==> config.mk <==
export PLATFORM = asap7
export DESIGN_NAME = instruction_fetch_unit
export DESIGN_NICKNAME = d
export VERILOG_FILES = /design/src/rtl/instruction_fetch_unit.sv
export SDC_FILE = /design/constraint.sdc
export NUM_CORES = 1
export LEC_CHECK = 0
export BUFFER_PORTS_ARGS = -buffer_cell BUFx2_ASAP7_75t_R
export CAP_MARGIN = 20
export CORE_ASPECT_RATIO = 1.1
export CORE_MARGIN = 1
export CORE_UTILIZATION = 58
export CORNER = TC
export DETAILED_ROUTE_END_ITERATION = 10
export GPL_ROUTABILITY_DRIVEN = 0
export PLACE_DENSITY = 0.94
export SYNTH_ARGS = -nofsm -noshare
export SYNTH_HDL_FRONTEND = slang
export SYNTH_SLANG_ARGS = --single-unit
==> constraint.sdc <==
# times in ps, capacitances in fF
create_clock -name clk -period 640 [get_ports clk]
set_clock_uncertainty 5 [all_clocks]
set_input_delay 64 -clock clk [delete_from_list [all_inputs] [get_ports clk]]
set_output_delay 64 -clock clk [all_outputs]
set_load 1 [all_outputs]
==> src/rtl/instruction_fetch_unit.sv <==
`default_nettype none
// ============================================================================
// Module      : instruction_fetch_unit
// Description : RV64 fetch stage. Owns the PC and the IF/ID register, and
//               handles redirects, flush, stall, halt and the fetch counter.
// Revision    : 1.0 - initial release
// ============================================================================
module instruction_fetch_unit #(
    parameter logic [63:0] RESET_PC = 64'd0,
    parameter logic [63:0] END_ADDR = 64'd64,
    parameter logic [31:0] NOP      = 32'h0000_0013
) (
    input  logic        clk,
    input  logic        reset,
    input  logic        stall,
    input  logic        flush,
    input  logic        branch_taken,
    input  logic [63:0] branch_target,
    input  logic [31:0] Instruction,
    output logic [63:0] Instruction_address,
    output logic [63:0] IFID_PC,
    output logic [31:0] IFID_Instruction,
    output logic        IFID_valid,
    output logic        halted,
    output logic        fetch_error,
    output logic [31:0] fetch_count
);

    logic [63:0] r_pc;
    logic [63:0] r_ifid_pc;
    logic [31:0] r_ifid_instr;
    logic        r_ifid_valid;
    logic        r_fetch_error;
    logic [31:0] r_fetch_count;

    logic [63:0] w_pc_next;
    logic        w_halted;
    logic        w_redirect;
    logic        w_misaligned;

    assign w_pc_next    = r_pc + 64'd4;
    assign w_halted     = r_fetch_error || (r_pc >= END_ADDR);
    // Once a misaligned redirect has poisoned fetch, later redirects are dead.
    assign w_redirect   = branch_taken && !r_fetch_error;
    assign w_misaligned = (branch_target[1:0] != 2'b00);

    always_ff @(posedge clk) begin
        if (reset) begin
            r_pc          <= RESET_PC;
            r_ifid_pc     <= 64'd0;
            r_ifid_instr  <= NOP;
            r_ifid_valid  <= 1'b0;
            r_fetch_error <= 1'b0;
            r_fetch_count <= 32'd0;
        end else if (w_redirect) begin
            if (w_misaligned) begin
                r_fetch_error <= 1'b1;
            end else begin
                r_pc <= branch_target;
            end
            r_ifid_instr <= NOP;
            r_ifid_valid <= 1'b0;
        end else if (flush) begin
            r_ifid_instr <= NOP;
            r_ifid_valid <= 1'b0;
            if (!stall && !w_halted) begin
                r_pc <= w_pc_next;
            end
        end else if (stall) begin
            r_pc <= r_pc;
        end else if (w_halted) begin
            // Address is still shown, but the returned word is not captured.
            r_ifid_instr <= NOP;
            r_ifid_valid <= 1'b0;
        end else begin
            r_ifid_instr  <= Instruction;
            r_ifid_pc     <= r_pc;
            r_ifid_valid  <= 1'b1;
            r_pc          <= w_pc_next;
            r_fetch_count <= r_fetch_count + 32'd1;
        end
    end

    assign Instruction_address = r_pc;
    assign IFID_PC             = r_ifid_pc;
    assign IFID_Instruction    = r_ifid_instr;
    assign IFID_valid          = r_ifid_valid;
    assign halted              = w_halted;
    assign fetch_error         = r_fetch_error;
    assign fetch_count         = r_fetch_count;

endmodule
`default_nettype wire
; ---- Word level (Yosys, flattened, before mapping)
; Index checks and enable logic that the tools add are counted.
[op_classes]
n_addsub = 2
magnitude_cmp = 1
n_mux = 8
reduce_logical = 11
n_eq_ne = 4
n_bitwise = 4
[ops]
columns = cell, n
row1 = 64-bit two-way mux, 6
row2 = "64-bit by 3-bit adder with 64-bit output, second input constant", 1
row3 = "64-bit by 7-bit greater-or-equal comparator with 1-bit output, second input constant", 1
row4 = "32-bit by 1-bit adder with 32-bit output, second input constant", 1
row5 = 32-bit two-way mux, 1
row6 = 4-bit AND reduction, 2
row7 = "3-bit by 1-bit != test with 1-bit output, second input constant", 2
row8 = 1-bit inverter, 4
row9 = 1-bit logical NOT, 3
row10 = "3-bit by 2-bit != test with 1-bit output, second input constant", 1
row11 = 3-bit OR reduction, 1
row12 = 1-bit logical AND, 2
row13 = "2-bit != test, second input constant", 1
row14 = 2-bit AND reduction, 1
row15 = 2-bit nonzero test, 1
row16 = 1-bit logical OR, 1
row17 = 1-bit two-way mux, 1
[word_totals]
output_inout_bits = 195
input_bits = 101
wordCells = 36
ff_bits = 194

; ---- Depth between registers and ports, before layout
; Gate-level depths: netlist of the first run.
[logic_depth]
ltp_word = 7
ltp_mapped = 9
ltp_nobuf = 7

; ---- Worst setup path after synthesis of the first run
; No wires, ideal clock.
[synth_path]
kind = reg-to-reg
from = register r_fetch_count[2] (netlist: fetch_count[2])
to = register r_fetch_count[29] (netlist: fetch_count[29])
required_time_ps = 614.0
n_path_buf = 1
arrival_time_ps = 359.4
setup_time_ps = 21.0
path_slack_ps = 254.6
period_less_slack_ps = 385.4
path_stages_with_launch = 8
path_cell_list = DFFHQNx1 > OR5x2 > OR5x1 > OR4x1 > OR3x2 > BUFx6f > OR5x1 > OAI21x1
[synth_between]
elab_chain_len = 1
[synth_lines]
columns = item, line_no
row1 = start: declaration, 34  ; logic [31:0] r_fetch_count;
row2 = start signal: assignment, 80  ; r_fetch_count <= r_fetch_count + 32'd1;
row3 = 32-bit by 1-bit adder with 32-bit output, 80
; Every way passes these cells.
; A chain may end at the register's enable or synchronous reset.

; ---- Worst setup path in the final report of the first run
[layout_path]
from = register r_pc[13] (netlist: Instruction_address[13])
to = output port halted
[layout_between]
elab_chain_len = 2
[layout_lines]
columns = item, line_no
row1 = start: declaration, 29  ; logic [63:0] r_pc;
row2 = start signal: assignment, 59  ; r_pc <= branch_target;
row3 = start signal: assignment, 67  ; r_pc <= w_pc_next;
row4 = start signal: assignment, 70  ; r_pc <= r_pc;
row5 = 64-bit by 7-bit greater-or-equal comparator with 1-bit output, 42  ; assign w_halted = r_fetch_error || (r_pc >= END_ADDR);
row6 = 1-bit logical OR, 42
row7 = end: declaration, 24  ; output logic halted,
; Every way passes these cells.

==> key figures, run 1 <==
Outcome
  • Run status: completed

Route
  • Via count: around 12000
  • Pre-antenna DRT Iters: 4
  • Vias/cell: 7.50
  • DRT antenna net count: 0
  • DRC: 0
  • Wire per inst: 2.23 µm
  • Initial DRC count: 293
  • Total wire length: 3.43 mm

Setup path
  • Worst EP required: 571 ps
  • Worst reg-to-reg setup slack: 194 ps
  • CP Max Fanout: 31
  • Crit Path Category: reg2out
  • Crit end category: output pin
  • Cells along the critical path: AND4x1 -> AND5x1 -> AND3x1 -> AND2x2 -> INVx1 -> BUFx2
  • Worst r2r dst: Instruction_address[39]$_SDFFE_PP0P_
  • WP depth: 6
  • Data arrival time of the worst path: 446 ps
  • Max stage delay on crit path: 80 ps
  • Largest delay contributor family on the critical path: simple AND/OR/NAND/NOR gates
  • Reg2reg path depth: 5
  • Critical path's slowest cell: DFFHQNx1
  • Critical R2R Launch: fetch_error$_SDFFE_PP0P_
  • Worst Path Buf+Inv: 2
  • Worst setup SP type: flop

Pwr
  • Seq pwr share: 0.477
  • Peak supply drop: 0.00276 V
  • Switching share of power: 0.306
  • Sw Pwr: 0.239 mW
  • Comb power frac: 0.109
  • Cell-internal power: 0.542 mW
  • Clock share of power: 0.414
  • Leak: 164 nW
  • Pwr dens: 4600 mW/mm²

Floorplan
  • IO Pins: just under 300
  • Row cnt: 60
  • DIE HEIGHT: around 18 µm
  • Initial core utilization: 0.585
  • DIE WIDTH: 16.8 µm
  • Die area: 308 µm²
  • Core area: ~240 µm²

Min path
  • Hold Path Cell Cnt: 3
  • Hold path endpoint: Instruction_address[2]$_SDFFE_PP0P_
  • Hold Startpoint: branch_target[2]
  • Hold crit path type: in2reg

Final layout
  • Layout cell share with drive strength beyond 1: 0.388
  • Multi-input logic area: 68.1 µm²
  • Sequential cell area: 56.6 µm²
  • Final core utilization: 0.709
  • Nets: 1510
  • Area added between synthesis and finish: 21.1%
  • Fillers: 1125
  • Ant diodes: 0

Yosys
  • Adder-cell share of the synthesized area: 0
  • Synth Cell Area: 140 µm²
  • Largest family of logic cells by synthesized area: simple AND/OR/NAND/NOR gates
  • Yosys Warn Count: 1
  • Yosys top cell area share: 0.403
  • Mapped Cells: 1142
  • Post-synthesis register bit count: 194
  • Synth area leader: DFFHQNx1
  • Most common cell in the synthesized netlist: INVx1
  • Commonest cells in the netlist: INVx1 (207), DFFHQNx1 (194), AND3x1 (113)
  • Synthesized Nets: around 1200
  • Compound-Gate Fraction of Synth Area: 0.182
  • Post-synth ARST share: 0
  • Synth area leaders: DFFHQNx1 (40%), AND3x1 (7.0%), INVx1 (6.5%)
  • Netlist cell types: 42
  • Simple-Gate Fraction of Synth Area: 0.300
  • Seq/Total Area, Yosys: 0.403
  • Main flop type after synthesis: DFFHQNx1
  • Xor/xnor cell area share of the yosys netlist: 0.00343
  • Syn_area_per_cell: between 0.1 and 0.15 µm²

STA
  • Final-report setup violation count: 0
  • Min cycle time layout: 515 ps
  • Period utilisation layout: 0.805
  • Max_slew headroom: 0.293
  • Setup TNS: 0 ps
  • Unrepaired setup endpoints after global routing: no
  • Worst Max-Slew Pin Slew: 226 ps
  • Final hold vios: 0
  • Worst hold margin: 2.77 ps
  • Max Freq: roughly 1900 MHz
  • Slew Limit Fails: 0

Job
  • Max-Cap Viols: 0

Global route
  • First-pass GRT wire length: 5.32 mm
  • GRT Util Overall: 0.130
  • Largest net degree at the start of global routing: 93
  • Total grt overflow: 0
  • Number of global-route vias before repair: roughly 11000

Place
  • Port bufs: 295
  • Post-DP HPWL: 2.48 mm

Clock network
  • CTS Sinks: 194
  • Inserted Clock Buffers: 17
  • Clock slew at reported path FFs: around 22 ps
  • Clock buffer depth: 2
  • Clock tree from TritonCTS: built
  • CTS root buffer: BUFx4
  • Post-CTS Setup Repair Bufs: 0
  • H-tree Lvls: 4
  • Skew-Pair Late Insertion Delay: 89 ps
==> through the flow <==
stage / cell area (µm²) / setup slack [ps] / instances / total power [mW]
finish: 170 / 125 / 1542 / 0.781
global route: 170 / 109 / 1542 / 0.795
CTS: 170 / 127 / 1537 / 0.781
detailed placement: 159 / 183 / 1481 / 0.469
global placement: 159 / 188 / 1481 / 0.468
floorplan: 140 / 255 / 1142 / 0.448
==> logic make-up after synthesis <==
logic type / Yosys count
simple gates: 440
buf+inv: 290
compound gates: 215
flops: 194
xor+xnor: 3
==> cell type report <==
type / count / share of cell area
well taps: 120 / 0.0206
multi-input cells: 658 / 0.401
flip-flops and latches: 194 / 0.333
clock inverters: 15 / 0.0295
inverters: 207 / 0.0535
repair buffers: 331 / 0.143
clock buffers: 17 / 0.0198
==> cell usage in the layout, fill, tap and decap left out, types with 3 or more instances in the layout <==
cell type,synthesis,layout
BUFx2,70,324
INVx1,207,206
DFFHQNx1,194,194
AND3x1,113,113
OA21x2,61,61
OR3x1,52,52
AND2x2,49,49
OR4x1,47,47
NAND2x1,37,37
AO21x1,36,36
NOR2x1,35,35
OAI21x1,34,34
AND4x1,31,31
OA211x2,31,31
AND5x1,21,21
OR5x1,20,20
OR2x2,19,19
BUFx10,0,16
AOI21x1,14,14
AOI221x1,9,9
AO32x1,7,7
BUFx3,6,6
OA31x2,5,5
NOR3x1,4,4
OA221x2,4,4
XNOR2x2,3,3
AO31x2,3,3
OAI22x1,3,3
AOI211x1,3,3
CKINVDCx9p33,0,3
CKINVDCx14,0,3
==> routing by layer <==
metal / GRT usage / vias up / routed length [µm]
M1: - / 4442 / -
M2: 0.280 / 5881 / 1100
M3: 0.262 / 1014 / 1660
M4: 0.0462 / 226 / 463
M5: 0.0506 / 0 / 208
M6: 0 / 0 / 0
M7: 0 / - / 0
==> power groups by stage <==
stage | logic (mW) | registers, mW | clock network (mW)
after CTS | 0.0845 | 0.372 | 0.324
after global routing | 0.0890 | 0.372 | 0.333
final | 0.0855 | 0.372 | 0.324
after floorplan | 0.0639 | 0.384 | 0
after global placement | 0.0807 | 0.387 | 0
after detailed placement | 0.0817 | 0.387 | 0
==> worst max path at each step <==
stage                                               to  slack [ps]                                  from
final                                           halted         125  Instruction_address[13]$_SDFFE_PP0P_
after global routing                            halted         109  Instruction_address[13]$_SDFFE_PP0P_
after CTS                                       halted         127  Instruction_address[13]$_SDFFE_PP0P_
after detailed placement      IFID_PC[17]$_SDFFE_PP0P_         183                                 stall
after global placement        IFID_PC[32]$_SDFFE_PP0P_         188                                 stall
after floorplan           fetch_count[29]$_SDFFE_PP0P_         255           fetch_count[2]$_SDFFE_PP0P_
==> flip-flops by register name, summed over array words and instances, names as in the netlist <==
register	cells
IFID_Instruction	32
IFID_PC	64
IFID_valid	1
Instruction_address	64
fetch_count	32
fetch_error	1
==> repair_timing <==
| item | CTS | global route |
|---|---|---|
| resized for setup | 0 | 0 |
| hold buffers | 24 | 5 |
| hold endpoints to repair | 24 | 5 |
==> worst register-to-register path: stages, from the launching register on <==
cell,delay [ps]
DFFHQNx1,90
NAND2x1,80
NOR2x1,111
BUFx3,74
OR3x1,53
AOI21x1,14
No activity file was read; power rests on OpenSTA's default activity.
==> run 2, diff against run 1 <==
--- a/config.mk
+++ b/config.mk
@@ -9,11 +9,11 @@
 export CAP_MARGIN = 20
 export CORE_ASPECT_RATIO = 1.1
 export CORE_MARGIN = 1
-export CORE_UTILIZATION = 58
+export CORE_UTILIZATION = 49
 export CORNER = TC
 export DETAILED_ROUTE_END_ITERATION = 10
 export GPL_ROUTABILITY_DRIVEN = 0
-export PLACE_DENSITY = 0.94
+export PLACE_DENSITY = 0.86
 export SYNTH_ARGS = -nofsm -noshare
 export SYNTH_HDL_FRONTEND = slang
 export SYNTH_SLANG_ARGS = --single-unit
==> constraint.sdc (replaced) <==
# times in ps, capacitances in fF
create_clock -name clk -period 440 [get_ports clk]
set_clock_uncertainty 5 [all_clocks]
set_input_delay 44 -clock clk [delete_from_list [all_inputs] [get_ports clk]]
set_output_delay 44 -clock clk [all_outputs]
set_load 1 [all_outputs]
==> run 2 against run 1 <==
Count of clock-buffer cells in the layout is 3 higher; die area grew 16%; routed wire length grew 6.3%; register-to-register slack lost 150 ps; sequential share of layout area down 1.3 points; clock power up 36%; via count rose by 5.5%; flip-flop and latch count stayed put; combinational power increased by 68%; first-iteration DRC count increased by 13%; cell area up 4.2%; non-clock buffer count is 106 higher; critical endpoint unchanged.
==> key figures, run 2 (synthesis gave the netlist of run 1 again) <==
Final layout
  • Fillers: 1359 (+21%)
  • Multi-input logic area: 68.5 µm² (+0.64%)
  • Ant diodes: 0 (unchanged)
  • Area added between synthesis and finish: 26.1%
  • Nets: 1616 (+7.0%)
  • Final core utilization: 0.627 (-0.0821)
  • Sequential cell area: 56.6 µm² (+0.10%)
  • Fin cells: 1658 (+7.5%)
  • Commonest non-fill, non-tap cell in the layout: BUFx2
  • Layout cell share with drive strength beyond 1: 0.435 (+0.0470)
  • Most frequent cells in the layout: BUFx2 (407), INVx1 (205), DFFHQNx1 (190), AND3x1 (113), OA21x2 (61)

Global route
  • GRT Util Overall: 0.120 (-0.0109)
  • Largest net degree at the start of global routing: 57 (-39%)
  • Total grt overflow: 0 (unchanged)
  • First-pass GRT wire length: 5.60 mm (+5.3%)
  • Number of global-route vias before repair: 11286 (+5.7%)

Route
  • Initial DRC count: 330 (+13%)
  • Wire per inst: 2.20 µm (-1.1%)
  • DRC: 0 (unchanged)
  • DRT antenna net count: 0 (unchanged)
  • Via count: 12201 (+5.5%)
  • Total wire length: 3.65 mm (+6.3%)
  • Pre-antenna DRT Iters: 4 (unchanged)
  • Vias/cell: 7.36 (-1.9%)

Place
  • Post-DP HPWL: 2.60 mm (+5.0%)
  • Port bufs: 295 (unchanged)
  • Inst Count DP: 1510 (+2.0%)

Setup path
  • Crit Path Category: reg2out
  • Crit end category: output pin
  • Max stage delay on crit path: 68 ps (-13 ps)
  • Largest delay contributor family on the critical path: simple AND/OR/NAND/NOR gates
  • CP Max Fanout: 31 (unchanged)
  • Cells along the critical path: AND4x1 -> AND5x2 -> AND3x1 -> AND2x6 -> INVx2 -> BUFx2
  • Crit path from: Instruction_address[29]$_SDFFE_PP0P_
  • Worst EP required: 391 ps (-180 ps)
  • Critical path's slowest cell: DFFHQNx1
  • Worst setup SP type: flop
  • Worst Path Buf+Inv: 2 (unchanged)
  • Data arrival time of the worst path: 373 ps (-73 ps)
  • Critical R2R Launch: fetch_count[3]$_SDFFE_PP0P_

Floorplan
  • Core area: 282 µm² (+18%)
  • Initial core utilization: 0.497 (-0.0886)
  • IO Pins: 296 (unchanged)
  • DIE WIDTH: 18.1 µm (+7.7%)
  • Row cnt: 65 (+8.3%)
  • Die area: 358 µm² (+16%)
  • DIE HEIGHT: 19.7 µm (+7.8%)

STA
  • Period utilisation layout: 0.959
  • Final-report setup violation count: 0 (unchanged)
  • Unrepaired setup endpoints after global routing: no
  • Setup TNS: 0 ps (unchanged)
  • Slew Limit Fails: 0 (unchanged)
  • Final hold vios: 0 (unchanged)
  • Min cycle time layout: 422 ps
  • Max_slew headroom: 0.366 (+0.0737)
  • Max Freq: between 2000 and 2500 MHz
  • Worst Max-Slew Pin Slew: 203 ps (-23.6 ps)

Clock network
  • Clock buffer depth: 2 (unchanged)
  • CTS Sinks: 194 (unchanged)
  • Skew-Pair Late Insertion Delay: 89 ps (about the same)
  • Clock tree from TritonCTS: built
  • H-tree Lvls: 4 (unchanged)
  • Inserted Clock Buffers: 17 (unchanged)
  • Clock slew at reported path FFs: 21 ps (about the same)
  • CTS root buffer: BUFx4

Outcome
  • Run status: completed

Pwr
  • Peak supply drop: 0.00459 V (+66%)
  • Leak: 173 nW (+5.9%)
  • Pwr dens: 6360 mW/mm² (+38%)
  • Final Power: 1.13 mW (+44%)

Min path
  • Hold Startpoint: Instruction[10]
  • Hold crit path type: in2reg

Job
  • Max-Cap Viols: 0 (unchanged)
run 2: cell count changes in the layout (fill, tap and decap cells not counted), moves of 4 or more:
cell,before,now
DFFHQNx1,194,190
DFFHQNx2,0,4
INVx6,1,5
BUFx3,6,29
BUFx2,324,407
run 2: area by class of cell:
type	instances	area share
Inverter	207	0.0514
Timing Repair Buffer	437	0.183
Multi-Input combinational cell	658	0.387
Clock inverter	12	0.0139
Clock buffer	20	0.0231
Sequential cell	194	0.320
Tap cell	130	0.0214
run 2: what timing repair did:
action / in CTS / in global routing
gates cloned: 0 / 0
setup buffers: 2 / 3
setup endpoints to repair: 1 / 1
hold buffers: 110 / 1
gates resized for setup: 2 / 7
endpoints found under the hold margin: 81 / 1
run 2: worst paths after layout:
path | slack, ps | cells after the start | to
setup / recovery | 18 | 6 | halted
hold reg to reg | 54 | 2 | IFID_PC[31]$_SDFFE_PP0P_
setup reg to reg | 40 | 7 | fetch_count[17]$_SDFFE_PP0P_
hold / removal | 5 | 4 | IFID_Instruction[10]$_SDFFE_PP0N_
run 2: report_power, final:
group          internal (mW)  leakage, nW  switching, mW
registers              0.531         42.7         0.0108
clock network          0.215         8.17          0.225
logic                 0.0699          122         0.0740
total                  0.816          173          0.310
run 2: per-layer routing:
| layer | track usage | wire, µm | up-vias |
|---|---|---|---|
| M2 | 0.249 | 1190 | 6314 |
| M5 | 0.0341 | 173 | 0 |
| M1 | - | - | 4655 |
| M6 | 0 | 0 | 0 |
| M3 | 0.256 | 1840 | 1035 |
| M4 | 0.0403 | 452 | 197 |
| M7 | 0 | 0 | - |
run 2: worst register-to-register path: stages (launching register included):
cell	delay, ps
DFFHQNx1	66
OR5x2	72
OR5x1	50
OR4x1	50
OR3x2	62
BUFx3	41
OAI21x1	15
AND3x1	27
run 2: metrics by stage:
stage | instance area (µm²) | hold WS [ps] | setup slack (ps)
global route | 177 | 0.105 | 7.47
floorplan | 140 | 49.0 | 54.6
CTS | 176 | 0.673 | 1.36
finish | 177 | 5.31 | 17.9
detailed placement | 161 | 54.0 | 38.7
global placement | 161 | 54.0 | 42.3
==> run 3, diff against run 2 <==
--- a/config.mk
+++ b/config.mk
@@ -6,14 +6,14 @@
 export NUM_CORES = 1
 export LEC_CHECK = 0
 export BUFFER_PORTS_ARGS = -buffer_cell BUFx2_ASAP7_75t_R
-export CAP_MARGIN = 20
+export CAP_MARGIN = 5
 export CORE_ASPECT_RATIO = 1.1
 export CORE_MARGIN = 1
-export CORE_UTILIZATION = 49
+export CORE_UTILIZATION = 58
 export CORNER = TC
 export DETAILED_ROUTE_END_ITERATION = 10
 export GPL_ROUTABILITY_DRIVEN = 0
-export PLACE_DENSITY = 0.86
+export PLACE_DENSITY = 0.94
 export SYNTH_ARGS = -nofsm -noshare
 export SYNTH_HDL_FRONTEND = slang
 export SYNTH_SLANG_ARGS = --single-unit
==> constraint.sdc (replaced) <==
# times in ps, capacitances in fF
create_clock -name clk -period 542 [get_ports clk]
set_clock_uncertainty 5 [all_clocks]
set_input_delay 54.2 -clock clk [delete_from_list [all_inputs] [get_ports clk]]
set_output_delay 54.2 -clock clk [all_outputs]
set_load 1 [all_outputs]
==> run 3 against run 2 <==
Register-to-register slack better by 67 ps; count of clock-buffer cells in the layout is 3 lower; first-iteration DRC count is 9.1% higher; sequential power is 19% lower; critical path depth stayed put; worst hold slack worse by 4.8 ps; via count is 0.48% lower; cell count is 3.9% lower; combinational power is 25% lower; cell area is 1.8% lower; critical path type unchanged.
==> key figures, run 3 (synthesis gave the netlist of run 1 again) <==
Outcome
  • Run status: completed

Place
  • Inst Count DP: 1485 (-1.7%)
  • Post-DP HPWL: 2.57 mm (-0.95%)
  • Port bufs: 295 (unchanged)
  • Placement Cell Area: 160 µm² (-1.0%)
  • Post-place setup slack: 119 ps (+80.6 ps)

Route
  • Via count: 12142 (-0.48%)
  • DRC: 0 (unchanged)
  • Total wire length: 3.69 mm (+1.1%)
  • DRT antenna net count: 0 (unchanged)
  • Pre-antenna DRT Iters: 4 (unchanged)
  • Initial DRC count: 360 (+9.1%)
  • Vias/cell: 7.62 (+3.6%)
  • Wire per inst: 2.32 µm (+5.2%)

Setup path
  • Worst reg-to-reg setup slack: 108 ps (+67 ps)
  • Critical R2R Launch: Instruction_address[53]$_SDFFE_PP0P_
  • Worst setup SP type: flop
  • Worst r2r dst: Instruction_address[60]$_SDFFE_PP0P_
  • CP Max Fanout: 31 (unchanged)
  • Worst EP required: 483 ps (+92 ps)
  • Data arrival time of the worst path: 446 ps (+73 ps)
  • Crit end category: output pin
  • Reg2reg path depth: 7 (unchanged)
  • Crit Path Category: reg2out

Global route
  • Largest net degree at the start of global routing: 73 (+28%)
  • GRT Util Overall: 0.140 (+0.0205)
  • Total grt overflow: 0 (unchanged)
  • First-pass GRT wire length: 5.65 mm (+0.95%)
  • Number of global-route vias before repair: 11126 (-1.4%)

STA
  • Unrepaired setup endpoints after global routing: no
  • Final hold vios: 0 (unchanged)
  • Final-report setup violation count: 0 (unchanged)
  • Max_slew headroom: 0.347 (-0.0194)
  • PnR worst setup slack: 36.6 ps (+18.7 ps)
  • Max Freq: 1980 MHz
  • Worst Max-Slew Pin Slew: 209 ps (+6.21 ps)
  • Min cycle time layout: between 500 and 600 ps
  • Period utilisation layout: 0.932
  • Slew Limit Fails: 0 (unchanged)
  • Setup TNS: 0 ps (unchanged)

Floorplan
  • Core area: 240 µm² (-15%)
  • Initial core utilization: 0.585 (+0.0886)
  • Die area: 308 µm² (-14%)
  • IO Pins: 296 (unchanged)
  • DIE HEIGHT: 18.3 µm (-7.3%)
  • Row cnt: 60 (-7.7%)
  • DIE WIDTH: 16.8 µm (-7.2%)

Clock network
  • Inserted Clock Buffers: 17 (unchanged)
  • CTS root buffer: BUFx4
  • H-tree Lvls: 4 (unchanged)
  • Clock buffer depth: 2 (unchanged)
  • Skew-Pair Late Insertion Delay: 95 ps (+6 ps)
  • Clock slew at reported path FFs: 28 ps (+7 ps)
  • CTS Sinks: 194 (unchanged)
  • Clock tree from TritonCTS: built

Final layout
  • Nets: 1561 (-3.4%)
  • Most frequent cells in the layout: BUFx2 (371), INVx1 (206), DFFHQNx1 (194), AND3x1 (113), OA21x2 (61)
  • Commonest non-fill, non-tap cell in the layout: BUFx2
  • Design Area, Final: 174 µm² (-1.8%)
  • Ant diodes: 0 (unchanged)
  • Fin cells: 1593 (-3.9%)
  • Sequential cell area: 56.6 µm² (-0.10%)
  • Fillers: 1097 (-19%)
  • Multi-input logic area: 68.1 µm² (-0.64%)
  • Area added between synthesis and finish: 23.9%
  • Layout cell share with drive strength beyond 1: 0.409 (-0.0258)

Pwr
  • Sw Pwr: 0.287 mW (-7.5%)
  • Leak: 167 nW (-3.5%)
  • Peak supply drop: 0.00302 V (-34%)
  • Pwr dens: 5360 mW/mm² (-16%)
  • Switching share of power: 0.308 (+0.0326)
  • Cell-internal power: 0.645 mW (-21%)
  • Comb power frac: 0.116 (-0.012)
  • Seq pwr share: 0.472 (-0.009)
  • Clock share of power: 0.412 (+0.021)

Min path
  • Hold crit path type: in2reg
  • Hold Path Cell Cnt: 3 (-1)
  • Hold Startpoint: branch_target[25]
  • Hold path endpoint: Instruction_address[25]$_SDFFE_PP0P_

Job
  • Max-Cap Viols: 0 (unchanged)
[run 3: cell types whose count changed in the layout (fill, tap and decap cells not counted), moves of 3 or more]
| cell | before | now |
|---|---|---|
| BUFx2 | 407 | 371 |
| BUFx3 | 29 | 10 |
| DFFHQNx1 | 190 | 194 |
| DFFHQNx2 | 4 | 0 |
| INVx6 | 5 | 1 |
| CKINVDCx14 | 0 | 3 |
| CKINVDCx9p33 | 0 | 3 |
[run 3: layout make-up]
cell class	count	area share
Inverter	207	0.0522
Clock inverter	15	0.0299
Tap cell	120	0.0201
Multi-Input combinational cell	658	0.392
Sequential cell	194	0.325
Timing Repair Buffer	382	0.161
Clock buffer	17	0.0194
[run 3: per-stage QoR]
stage	total power [mW]	utilization	hold WS [ps]
after floorplan	0.529	-	53.8
after global placement	0.553	0.666	53.9
after detailed placement	0.554	0.666	54.2
after CTS	0.928	0.722	0.0517
after global routing	0.947	0.725	0.175
final	0.932	0.725	0.509
[run 3: layer usage]
| metal | routed length [µm] | part of all wire | vias up | global-route usage |
|---|---|---|---|---|
| M1 | - | - | 4544 | - |
| M2 | 1160 | 0.31 | 6201 | 0.295 |
| M3 | 1850 | 0.50 | 1151 | 0.293 |
| M4 | 478 | 0.13 | 246 | 0.0442 |
| M5 | 203 | 0.055 | 0 | 0.0504 |
| M6 | 0 | 0 | 0 | 0 |
| M7 | 0 | 0 | - | 0 |
[run 3: power by group through the flow]
stage	Clock (mW)	Combinational (mW)	Sequential (mW)
floorplan	0	0.0754	0.454
global placement	0	0.0959	0.457
detailed placement	0	0.0971	0.457
CTS	0.383	0.105	0.440
global route	0.395	0.112	0.440
finish	0.383	0.108	0.440
[run 3: how the worst max path moves through the flow]
stage / from / end / slack, ps / depth (start not counted)
after CTS: Instruction_address[13]$_SDFFE_PP0P_ / halted / 38 / 6
after global routing: Instruction_address[13]$_SDFFE_PP0P_ / halted / 21 / 6
after detailed placement: Instruction_address[13]$_SDFFE_PP0P_ / IFID_PC[32]$_SDFFE_PP0P_ / 119 / 6
after floorplan: fetch_count[2]$_SDFFE_PP0P_ / fetch_count[29]$_SDFFE_PP0P_ / 157 / 7
after global placement: Instruction_address[13]$_SDFFE_PP0P_ / IFID_PC[33]$_SDFFE_PP0P_ / 124 / 6
final: Instruction_address[13]$_SDFFE_PP0P_ / halted / 37 / 6
[run 3: repair_timing]
item,in CTS,in global routing
hold buffers,65,11
setup buffers,0,0
resized for setup,0,0
endpoints found under the hold margin,63,11
[run 3: worst max-delay path, cell delays in order, from the launching register on]
cell and delay (ps):
DFFHQNx1 78, AND4x1 42, AND5x1 64, AND3x1 38, AND2x2 63, INVx1 37
BUFx2 30
